===== src/rtl/wb_qpi_slave_bridge_pkg.sv =====
// Shared types for the Wishbone-to-QPI bridge: FSM encoding, QPI address width, byte merge.
package qpi_bridge_pkg;

   localparam int QPI_AW = 25;

   typedef enum logic [2:0] {
      IDLE   = 3'd0,
      RD     = 3'd1,
      WR     = 3'd2,
      RMW_RD = 3'd3,
      RMW_WR = 3'd4,
      DONE   = 3'd5
   } state_t;

   // Byte i comes from new_dat when sel[i] is set, otherwise from old_dat.
   function automatic logic [31:0] byte_merge(input logic [3:0]  sel,
                                              input logic [31:0] new_dat,
                                              input logic [31:0] old_dat);
      logic [31:0] r;
      r = old_dat;
      for (int i = 0; i < 4; i++) begin
         r[8*i +: 8] = sel[i] ? new_dat[8*i +: 8] : old_dat[8*i +: 8];
      end
      return r;
   endfunction

endpackage


===== src/rtl/wb_qpi_slave_bridge_if.sv =====
// Wishbone B4 pipelined slave port plus QPI controller request port of the bridge.
interface wb_qpi_slave_bridge_if
   import qpi_bridge_pkg::*;
#(
   parameter int AW = 23
);
   logic              i_wb_cyc;
   logic              i_wb_stb;
   logic              i_wb_we;
   logic [AW-1:0]     i_wb_addr;
   logic [3:0]        i_wb_sel;
   logic [31:0]       i_wb_data;
   logic              o_wb_stall;
   logic              o_wb_ack;
   logic              o_wb_err;
   logic [31:0]       o_wb_data;

   logic              qpi_do_read;
   logic              qpi_do_write;
   logic [QPI_AW-1:0] qpi_addr;
   logic [31:0]       qpi_wdata;
   logic [31:0]       qpi_rdata;
   logic              qpi_next_word;
   logic              qpi_is_idle;

   modport slave (
      input  i_wb_cyc, i_wb_stb, i_wb_we, i_wb_addr, i_wb_sel, i_wb_data,
      output o_wb_stall, o_wb_ack, o_wb_err, o_wb_data,
      output qpi_do_read, qpi_do_write, qpi_addr, qpi_wdata,
      input  qpi_rdata, qpi_next_word, qpi_is_idle
   );

   modport master (
      output i_wb_cyc, i_wb_stb, i_wb_we, i_wb_addr, i_wb_sel, i_wb_data,
      input  o_wb_stall, o_wb_ack, o_wb_err, o_wb_data,
      input  qpi_do_read, qpi_do_write, qpi_addr, qpi_wdata,
      output qpi_rdata, qpi_next_word, qpi_is_idle
   );
endinterface


===== src/rtl/wb_qpi_slave_bridge_byte_merge.sv =====
// Combinational 32-bit byte-select merge; zero latency, no flow control.
module wb_byte_merge
   import qpi_bridge_pkg::*;
(
   input  logic [3:0]  sel_i,
   input  logic [31:0] new_dat_i,
   input  logic [31:0] old_dat_i,
   output logic [31:0] merged_o
);
   assign merged_o = byte_merge(sel_i, new_dat_i, old_dat_i);
endmodule


===== src/rtl/wb_qpi_slave_bridge.sv =====
// Wishbone single-outstanding slave -> QPI read/write commands, partial writes via read-modify-write.
// do_* rise the cycle after accept; ack the cycle after next_word; optional WB_QPI_BRIDGE_TIMEOUT_EN.
module wb_qpi_slave_bridge
   import qpi_bridge_pkg::*;
#(
   parameter int AW      = 23,
   parameter int TIMEOUT = 255
)(
   input  logic                  clk,
   input  logic                  rst,
   wb_qpi_slave_bridge_if.slave  bus
);

   state_t        state_q, state_d;
   logic [AW-1:0] addr_q, addr_d;
   logic [3:0]    sel_q, sel_d;
   logic [31:0]   buf_q, buf_d;
   logic [31:0]   rdata_q, rdata_d;
   logic          merged_q, merged_d;
   logic          err_q, err_d;
   logic [31:0]   merged_word;
   logic          do_rd, do_wr, ack;
   logic [AW+26:0] addr_ext;

`ifdef WB_QPI_BRIDGE_TIMEOUT_EN
   localparam int CNT_W = ($clog2(TIMEOUT + 1) < 8) ? 8 : $clog2(TIMEOUT + 1);
   logic [CNT_W-1:0] cnt_q, cnt_d;
`else
   logic unused_timeout;
   assign unused_timeout = (TIMEOUT > 0);
`endif

   wb_byte_merge u_merge (
      .sel_i     (sel_q),
      .new_dat_i (buf_q),
      .old_dat_i (bus.qpi_rdata),
      .merged_o  (merged_word)
   );

   always_ff @(posedge clk) begin
      if (rst) begin
         state_q  <= IDLE;
         addr_q   <= '0;
         sel_q    <= '0;
         buf_q    <= '0;
         rdata_q  <= '0;
         merged_q <= 1'b0;
         err_q    <= 1'b0;
`ifdef WB_QPI_BRIDGE_TIMEOUT_EN
         cnt_q    <= '0;
`endif
      end else begin
         state_q  <= state_d;
         addr_q   <= addr_d;
         sel_q    <= sel_d;
         buf_q    <= buf_d;
         rdata_q  <= rdata_d;
         merged_q <= merged_d;
         err_q    <= err_d;
`ifdef WB_QPI_BRIDGE_TIMEOUT_EN
         cnt_q    <= cnt_d;
`endif
      end
   end

   always_comb begin
      state_d  = state_q;
      addr_d   = addr_q;
      sel_d    = sel_q;
      buf_d    = buf_q;
      rdata_d  = rdata_q;
      merged_d = merged_q;
      err_d    = 1'b0;
      do_rd    = 1'b0;
      do_wr    = 1'b0;
      ack      = 1'b0;

      case (state_q)
         IDLE: begin
            merged_d = 1'b0;
            if (bus.i_wb_cyc && bus.i_wb_stb && bus.qpi_is_idle) begin
               addr_d = bus.i_wb_addr;
               sel_d  = bus.i_wb_sel;
               buf_d  = bus.i_wb_data;
               if (!bus.i_wb_we)                state_d = RD;
               else if (bus.i_wb_sel == 4'hF)   state_d = WR;
               else if (bus.i_wb_sel == 4'h0)   state_d = DONE;
               else                             state_d = RMW_RD;
            end
         end
         RD: begin
            do_rd = 1'b1;
            if (bus.qpi_next_word) begin
               rdata_d = bus.qpi_rdata;
               state_d = DONE;
            end
         end
         RMW_RD: begin
            // After the read word lands, hold off the write until the controller reports idle.
            do_rd = !merged_q;
            if (!merged_q && bus.qpi_next_word) begin
               buf_d    = merged_word;
               merged_d = 1'b1;
            end
            if (merged_q && bus.qpi_is_idle) begin
               state_d = RMW_WR;
            end
         end
         WR, RMW_WR: begin
            do_wr = 1'b1;
            if (bus.qpi_next_word) state_d = DONE;
         end
         DONE: begin
            ack     = bus.i_wb_cyc;
            state_d = IDLE;
         end
         default: state_d = IDLE;
      endcase

`ifdef WB_QPI_BRIDGE_TIMEOUT_EN
      cnt_d = (do_rd || do_wr) ? cnt_q + CNT_W'(1) : '0;
      if ((do_rd || do_wr) && !bus.qpi_next_word && (cnt_q == CNT_W'(TIMEOUT - 1))) begin
         state_d  = IDLE;
         merged_d = 1'b0;
         err_d    = bus.i_wb_cyc;
      end
`endif
   end

   assign addr_ext = {{25{1'b0}}, addr_q, 2'b00};

   assign bus.o_wb_stall   = rst || (state_q != IDLE) || !bus.qpi_is_idle;
   assign bus.o_wb_ack     = ack;
   assign bus.o_wb_data    = rdata_q;
   assign bus.qpi_do_read  = do_rd;
   assign bus.qpi_do_write = do_wr;
   assign bus.qpi_addr     = addr_ext[QPI_AW-1:0];
   assign bus.qpi_wdata    = buf_q;
`ifdef WB_QPI_BRIDGE_TIMEOUT_EN
   assign bus.o_wb_err     = err_q;
`else
   assign bus.o_wb_err     = 1'b0;
`endif

endmodule


===== src/flat_wrapper.sv =====
// flat-port wrapper written by rule: the top's interface ports become plain ports
module wb_qpi_slave_bridge_flat import qpi_bridge_pkg::*;
#(
   parameter int AW      = 23,
   parameter int TIMEOUT = 255
)
  (clk, rst, bus_i_wb_cyc, bus_i_wb_stb, bus_i_wb_we, bus_i_wb_addr, bus_i_wb_sel, bus_i_wb_data, bus_o_wb_stall, bus_o_wb_ack, bus_o_wb_err, bus_o_wb_data, bus_qpi_do_read, bus_qpi_do_write, bus_qpi_addr, bus_qpi_wdata, bus_qpi_rdata, bus_qpi_next_word, bus_qpi_is_idle);
  wb_qpi_slave_bridge_if #(.AW(AW)) bus_i ();
  input  logic clk;
  input  logic rst;
  input wire logic [$bits(bus_i.i_wb_cyc)-1:0] bus_i_wb_cyc;
  input wire logic [$bits(bus_i.i_wb_stb)-1:0] bus_i_wb_stb;
  input wire logic [$bits(bus_i.i_wb_we)-1:0] bus_i_wb_we;
  input wire logic [$bits(bus_i.i_wb_addr)-1:0] bus_i_wb_addr;
  input wire logic [$bits(bus_i.i_wb_sel)-1:0] bus_i_wb_sel;
  input wire logic [$bits(bus_i.i_wb_data)-1:0] bus_i_wb_data;
  output wire logic [$bits(bus_i.o_wb_stall)-1:0] bus_o_wb_stall;
  output wire logic [$bits(bus_i.o_wb_ack)-1:0] bus_o_wb_ack;
  output wire logic [$bits(bus_i.o_wb_err)-1:0] bus_o_wb_err;
  output wire logic [$bits(bus_i.o_wb_data)-1:0] bus_o_wb_data;
  output wire logic [$bits(bus_i.qpi_do_read)-1:0] bus_qpi_do_read;
  output wire logic [$bits(bus_i.qpi_do_write)-1:0] bus_qpi_do_write;
  output wire logic [$bits(bus_i.qpi_addr)-1:0] bus_qpi_addr;
  output wire logic [$bits(bus_i.qpi_wdata)-1:0] bus_qpi_wdata;
  input wire logic [$bits(bus_i.qpi_rdata)-1:0] bus_qpi_rdata;
  input wire logic [$bits(bus_i.qpi_next_word)-1:0] bus_qpi_next_word;
  input wire logic [$bits(bus_i.qpi_is_idle)-1:0] bus_qpi_is_idle;
  assign bus_i.i_wb_cyc = bus_i_wb_cyc;
  assign bus_i.i_wb_stb = bus_i_wb_stb;
  assign bus_i.i_wb_we = bus_i_wb_we;
  assign bus_i.i_wb_addr = bus_i_wb_addr;
  assign bus_i.i_wb_sel = bus_i_wb_sel;
  assign bus_i.i_wb_data = bus_i_wb_data;
  assign bus_o_wb_stall = bus_i.o_wb_stall;
  assign bus_o_wb_ack = bus_i.o_wb_ack;
  assign bus_o_wb_err = bus_i.o_wb_err;
  assign bus_o_wb_data = bus_i.o_wb_data;
  assign bus_qpi_do_read = bus_i.qpi_do_read;
  assign bus_qpi_do_write = bus_i.qpi_do_write;
  assign bus_qpi_addr = bus_i.qpi_addr;
  assign bus_qpi_wdata = bus_i.qpi_wdata;
  assign bus_i.qpi_rdata = bus_qpi_rdata;
  assign bus_i.qpi_next_word = bus_qpi_next_word;
  assign bus_i.qpi_is_idle = bus_qpi_is_idle;
  wb_qpi_slave_bridge #(.AW(AW), .TIMEOUT(TIMEOUT)) u_core (.clk(clk), .rst(rst), .bus(bus_i));
endmodule

===== config.mk =====
export PLATFORM = asap7
export DESIGN_NAME = wb_qpi_slave_bridge_flat
export DESIGN_NICKNAME = d
export VERILOG_FILES = /design/src/rtl/wb_qpi_slave_bridge_pkg.sv /design/src/rtl/wb_qpi_slave_bridge_if.sv /design/src/rtl/wb_qpi_slave_bridge_byte_merge.sv /design/src/rtl/wb_qpi_slave_bridge.sv /design/src/flat_wrapper.sv
export SDC_FILE = /design/constraint.sdc
export NUM_CORES = 1
export LEC_CHECK = 0
export CAP_MARGIN = 20
export CORE_AREA = 1.5 1.5 15.3 20.9
export CORNER = TC
export DETAILED_ROUTE_END_ITERATION = 7
export DIE_AREA = 0 0 16.8 22.4
export DONT_BUFFER_PORTS = 1
export SYNTH_ARGS = -nofsm -noshare
export SYNTH_HDL_FRONTEND = slang
export SYNTH_SLANG_ARGS = --single-unit

===== constraint.sdc =====
# times in ps, capacitances in fF
create_clock -name clk -period 280 [get_ports clk]
set_input_delay 28 -clock clk [delete_from_list [all_inputs] [get_ports clk]]
set_output_delay 28 -clock clk [all_outputs]
set_load 0.5 [all_outputs]

==> flow_summary.ini, run 1 <==
[status]
status = finished clean

[cts]
cts_tree = built
numCtsBuffers = 9
clock-root-buffer = BUFx4
numClockSinks = 95
clock_latency_ps = 68
clockBufferDepth = 2
cts_htree_levels = 3
cts.reportedPaths.clkPinSlew_ps = 30

[die]
start_util = 0.2465
pin_count = 192
die_h_um = 22.40
core_area_sq_um = 264.0
dieArea_sq_um = 376.3
placementRows = 71
die_w_um = 16.80

[yosys]
synth_area_sq_um = 65.07
ys_seq_elements = 95
avgSynthCellArea_sq_um = 0.1237
ys_warn_count = 1
synth_cells = 526
yosysSeqAreaShare = 0.4257
yosysUniqueCellTypes = 31

[detailed_routing]
m3_length_um = 967
firstDrtPassIters = 4
viasPerCell = 6.372
wl_m4_um = 209
ant_nets = 0
m2_length_um = 682
totalWireLength_mm = 2.034
drc = 0
wl_per_cell_um = 2.379
vias = 5448
drt_iter0_drc = 74

[power_and_ir_drop]
swShare = 0.3291
pwr_density_cell_mw_per_mm2 = 18370
p_switching_w = 0.0005075
ir_worst_vdd_mv = 3.363
comb_power_share = 0.422
total_power_w = 0.001542
pwr-share-seq = 0.404
power_frac_clock = 0.174
intPower_w = 0.001034
leakagePower_nw = 79.44

[timing]
fin_crit_sh = 0.9958
worst_pin_slew_ps = 98.45
skew_ps = 4.630
fin_crit_ps = 278.8
rsz0062_at_grt = true
fin_ws_ps = 1.176
relSlewSlack = 0.6924
max_freq_ghz = 3.586
setup_violations = 0
slew_violations = 0
hold_viol_final = 0

[worst_setup_path]
crit_required_ps = 336
crit_path_start_kind = register
arrival_ps = 335
critPathCaptureType = register
crit_type = register to register
crit_fanout = 28

[global_route]
grt_pass1_vias = 4887
grt_remaining_overflow = 0
grt_usage = 0.05991
grt_first_pass_wirelength_mm = 2.751
grt_max_degree = 38

[final_layout]
nets = 806
stdcell_area_sq_um = 83.92
drive_gt1_frac = 0.5175
instances_no_fill = 855
area_delta_synth_final_pct = 28.97
antenna_cells = 0

[placed_design]
gp_congestion = 0.5570
hpwl_mm = 1.370
placed_cells = 644
place_ws_ps = 7.911
placedInstanceArea_sq_um = 67.42
io_buffers = 0

[flow_run]
drv_cap = 0

[worst_hold_path]
holdCritPathClass = primary input to register
critical path: stages, from the launching register on:
cell and delay, ps:
DFFHQNx1 63, INVx1 15, BUFx3 23, OR4x1 47
BUFx10 35, NAND2x1 21, OA211x2 29, BUFx2 18
power by group through the flow:
stage / clock network [W] / registers [W] / logic [W]
3_5_place_dp: 0 / 0.000644 / 0.000524
5_1_grt: 0.000282 / 0.000629 / 0.000688
2_1_floorplan: 0 / 0.000634 / 0.000485
4_1_cts: 0.000272 / 0.000624 / 0.000613
6_report: 0.000268 / 0.000623 / 0.000651
3_3_place_gp: 0 / 0.000644 / 0.000523
sequential cells by signal (all words and copies together) (netlist names):
| signal | flops |
|---|---|
| u_core.bus.qpi_wdata | 32 |
| u_core.addr_q | 23 |
| u_core.merged_q | 1 |
| u_core.sel_q | 4 |
| u_core.state_q | 3 |
| u_core.bus.o_wb_data | 32 |
layer usage:
metal,vias up,track usage,share of wire
M6,0,0,0
M3,393,0.1167,0.48
M2,2843,0.1116,0.34
M4,130,0.02903,0.10
M5,0,0.03738,0.086
M1,2082,-,-
M7,-,0,0
cell type report:
cell class | count | area (sq um)
sequential | 95 | 27.70
fill | 1178 | 180.0
tie | 3 | 0.1312
timing repair buffer | 217 | 17.10
inverter | 99 | 4.345
tap | 142 | 4.141
clock inverter | 3 | 0.2479
clock buffer | 13 | 1.750
multi-input combinational | 283 | 28.50
final timing paths:
| path | start | to | slack, ps | cells past startpoint |
|---|---|---|---|---|
| worst max register to register | u_core.state_q[2] | u_core.bus.o_wb_data[28] | 1 | 7 |
| worst max-delay path | u_core.state_q[2] | u_core.bus.o_wb_data[28] | 1 | 7 |
| worst min register to register | u_core.bus.qpi_wdata[8] | u_core.bus.qpi_wdata[8] | 82 | 2 |
| worst min-delay path | bus_qpi_rdata[24] | u_core.bus.o_wb_data[24] | 6 | 3 |
per-stage QoR:
| stage | TNS (ps) | hold slack (ps) | util |
|---|---|---|---|
| 3_5_place_dp | 0 | 27.64 | 0.2554 |
| 6_report | 0 | 6.340 | 0.3179 |
| 3_3_place_gp | 0 | 27.56 | 0.2554 |
| 5_1_grt | -35.45 | 0.04231 | 0.3179 |
| 2_1_floorplan | 0 | 25.17 | - |
| 4_1_cts | 0 | -12.59 | 0.3002 |
logic make-up (layout without fill, tap and decap cells):
logic type / count (synthesis) / in the layout / synth area share
AOI/OAI and AO/OA: 166 / 166 / 0.2734
DFF: 95 / 95 / 0.4257
xor gates and xnor gates: 2 / 2 / 0.004929
and+or+nand+nor: 115 / 115 / 0.1593
buffers and inverters: 147 / 332 / 0.1360
other: 1 / 3 / 0.0006722
repair_timing:
item                                    CTS  global route
endpoints found under the setup margin    1            27
endpoints found under the hold margin    94            60
gates cloned                              0             2
hold buffers                            133            58
setup buffers                             1             1
pin swaps                                 0             0
gates resized for setup                   1             5
cells in the final DEF (no fill, tap or decap), types with 4 or more instances in the layout:
master	Yosys	routed
BUFx10	0	4
INVx1	99	98
NAND2x1	65	65
BUFx4	0	11
OA211x2	93	93
DFFHQNx1	95	95
AO21x1	61	61
AND2x2	33	33
BUFx2	34	192
BUFx3	1	12
BUFx6f	10	9
synth_stat cells:
master | count | area share
NAND2x1 | 65 | 0.087
DFFHQNx1 | 95 | 0.43
BUFx2 | 34 | 0.038
INVx1 | 99 | 0.067
BUFx6f | 10 | 0.022
OAI21x1 | 1 | 0.0018
AO22x2 | 1 | 0.0022
NOR3x1 | 1 | 0.0025
XOR2x2 | 1 | 0.0025
AO22x1 | 3 | 0.0060
AOI22x1 | 1 | 0.0022
AND4x1 | 3 | 0.0047
BUFx4f | 2 | 0.0036
NOR2x1 | 2 | 0.0027
AO21x1 | 61 | 0.082
BUFx12f | 1 | 0.0040
NAND2x2 | 1 | 0.0022
AND2x2 | 33 | 0.044
OA211x2 | 93 | 0.17
OR4x1 | 2 | 0.0031
AOI221x1 | 1 | 0.0031
OR5x1 | 1 | 0.0018
OR3x1 | 2 | 0.0027
NAND3x1 | 1 | 0.0025
AOI21x1 | 1 | 0.0018
AOI211x1 | 1 | 0.0027
BUFx3 | 1 | 0.0013
TIELOx1 | 1 | 0.00067
XNOR2x2 | 1 | 0.0025
AND3x1 | 4 | 0.0054
OA21x2 | 3 | 0.0047
Note: power is estimated with default switching activity, not from simulation.
==> run 2: changes to the inputs <==
--- a/config.mk
+++ b/config.mk
@@ -11,6 +11,7 @@
 export DETAILED_ROUTE_END_ITERATION = 7
 export DIE_AREA = 0 0 16.8 22.4
 export DONT_BUFFER_PORTS = 1
+export PLACE_DENSITY_LB_ADDON = 0.2
 export SYNTH_ARGS = -nofsm -noshare
 export SYNTH_HDL_FRONTEND = slang
 export SYNTH_SLANG_ARGS = --single-unit
==> constraint.sdc (replaced) <==
# times in ps, capacitances in fF
create_clock -name clk -period 230 [get_ports clk]
set_input_delay 23 -clock clk [delete_from_list [all_inputs] [get_ports clk]]
set_output_delay 23 -clock clk [all_outputs]
set_load 0.5 [all_outputs]
==> run 2 against run 1 <==
  * The flow now finishes with violations (setup timing)
  * Sequential share of layout area shrank 3.6 points
  * Clock power grew 46%
  * Final cell count grew 9.2%
  * Die area is the same
  * Critical endpoint is now u_core.bus.o_wb_data[29]
==> flow_summary.ini, run 2 (synthesized netlist as in run 1, its figures left out) <==
[status]
status = finished, violations left
violations = setup timing

[worst_setup_path]
crit_path_start_kind = register
path_common_cell = BUFx3
crit_fanout = 6
crit_buf_inv = 5
critPathCaptureType = register
crit_required_ps = 285
arrival_ps = 325
slowest_stage = DFFHQNx1
critPathTopFamily = buffers and inverters
slowest_delay_ps = 60
crit_type = register to register
path_cells = BUFx3 > INVx2 > BUFx3 > OR4x2 > BUFx6f > BUFx12f > NAND2x1 > OA211x2

[power_and_ir_drop]
ir_worst_vdd_mv = 5.702
pwr_density_cell_mw_per_mm2 = 22330
leakagePower_nw = 92.51
total_power_w = 0.002105

[die]
die_h_um = 22.40
placementRows = 71
pin_count = 192
start_util = 0.2465
core_area_sq_um = 264.0
die_w_um = 16.80
dieArea_sq_um = 376.3

[final_layout]
drive_gt1_frac = 0.6073
antenna_cells = 0
instances_no_fill = 934
area_delta_synth_final_pct = 44.86
layout_common_cells = BUFx2, INVx1, DFFHQNx1, OA211x2, AO21x1
final_common_cell = BUFx2
nets = 885
fin_util = 0.3571

[placed_design]
gp_congestion = 0.5443
io_buffers = 0
place_ws_ps = -47.54
placed_cells = 647
hpwl_mm = 1.403

[timing]
max_freq_ghz = 3.706
whs_ps = 5.198
relSlewSlack = 0.7481
rsz0062_at_grt = true
skew_ps = 5.784
fin_crit_sh = 1.173
setup_violations = 71
fin_ws_ps = -39.85
hold_viol_final = 0
slew_violations = 0
worst_pin_slew_ps = 80.62
fin_crit_ps = 269.9

[global_route]
grt_first_pass_wirelength_mm = 2.993
grt_usage = 0.06433
grt_max_degree = 47
grt_pass1_vias = 5352
grt_remaining_overflow = 0

[detailed_routing]
firstDrtPassIters = 4
ant_nets = 0
m3_length_mm = 1.069
totalWireLength_mm = 2.181
drc = 0
wl_per_cell_um = 2.335
m2_length_um = 781
drt_iter0_drc = 146
viasPerCell = 6.259
wl_m4_um = 189
vias = 5846

[cts]
numCtsBuffers = 9
cts_htree_levels = 3
cts.reportedPaths.clkPinSlew_ps = 32
clockBufferDepth = 2
clock-root-buffer = BUFx4
cts_tree = built
clock_latency_ps = 69
numClockSinks = 95

[worst_hold_path]
holdCritPathClass = primary input to register

[flow_run]
drv_cap = 0
run 2: metrics by stage:
stage | instance area (sq um) | TNS (ps)
floorplan | 65.89 | -1038
global route | 94.26 | -2746
finish | 94.26 | -2298
detailed placement | 67.64 | -3130
CTS | 84.20 | -2237
global placement | 67.64 | -2868
run 2: timing repair:
action / 4_1_cts / 5_1_grt
resized for setup: 38 / 37
hold buffers: 139 / 106
pin swaps: 5 / 28
setup buffers: 14 / 3
cloned: 7 / 4
hold endpoints to repair: 95 / 69
setup endpoints to repair: 98 / 72
run 2: metal layers:
layer,vias to the layer above,part of all wire,track usage
M1,2243,-,-
M2,3091,0.36,0.1245
M3,383,0.49,0.1312
M4,129,0.087,0.02644
M5,0,0.064,0.03168
M6,0,0,0
M7,-,0,0
run 2: area by class of cell:
type / count / area [sq um]
fill: 1172 / 169.7
multi-input combinational: 284 / 30.33
sequential: 95 / 27.72
timing repair buffer: 295 / 24.80
inverter: 99 / 4.389
tap: 142 / 4.141
clock buffer: 14 / 2.318
clock inverter: 2 / 0.4374
tie: 3 / 0.1312
run 2: worst paths after layout:
check,from,end,slack [ps],cells after the start
setup reg to reg,u_core.state_q[2],u_core.bus.o_wb_data[29],-40,8
setup / recovery,u_core.state_q[2],u_core.bus.o_wb_data[29],-40,8
hold reg to reg,u_core.bus.o_wb_data[3],u_core.bus.o_wb_data[3],82,2
hold / removal,bus_i_wb_we,u_core.state_q[1],5,4
run 2: worst reg2reg max path: stages, from the launching register on:
cell and delay (ps):
DFFHQNx1 60, BUFx3 23, INVx2 8, BUFx3 18
OR4x2 55, BUFx6f 30, BUFx12f 22, NAND2x1 14
OA211x2 28
run 2: power by group:
| group | switching [W] | internal, W |
|---|---|---|
| sequential | 0.0000821 | 0.000689 |
| combinational | 0.000425 | 0.000517 |
| clock | 0.000185 | 0.000208 |
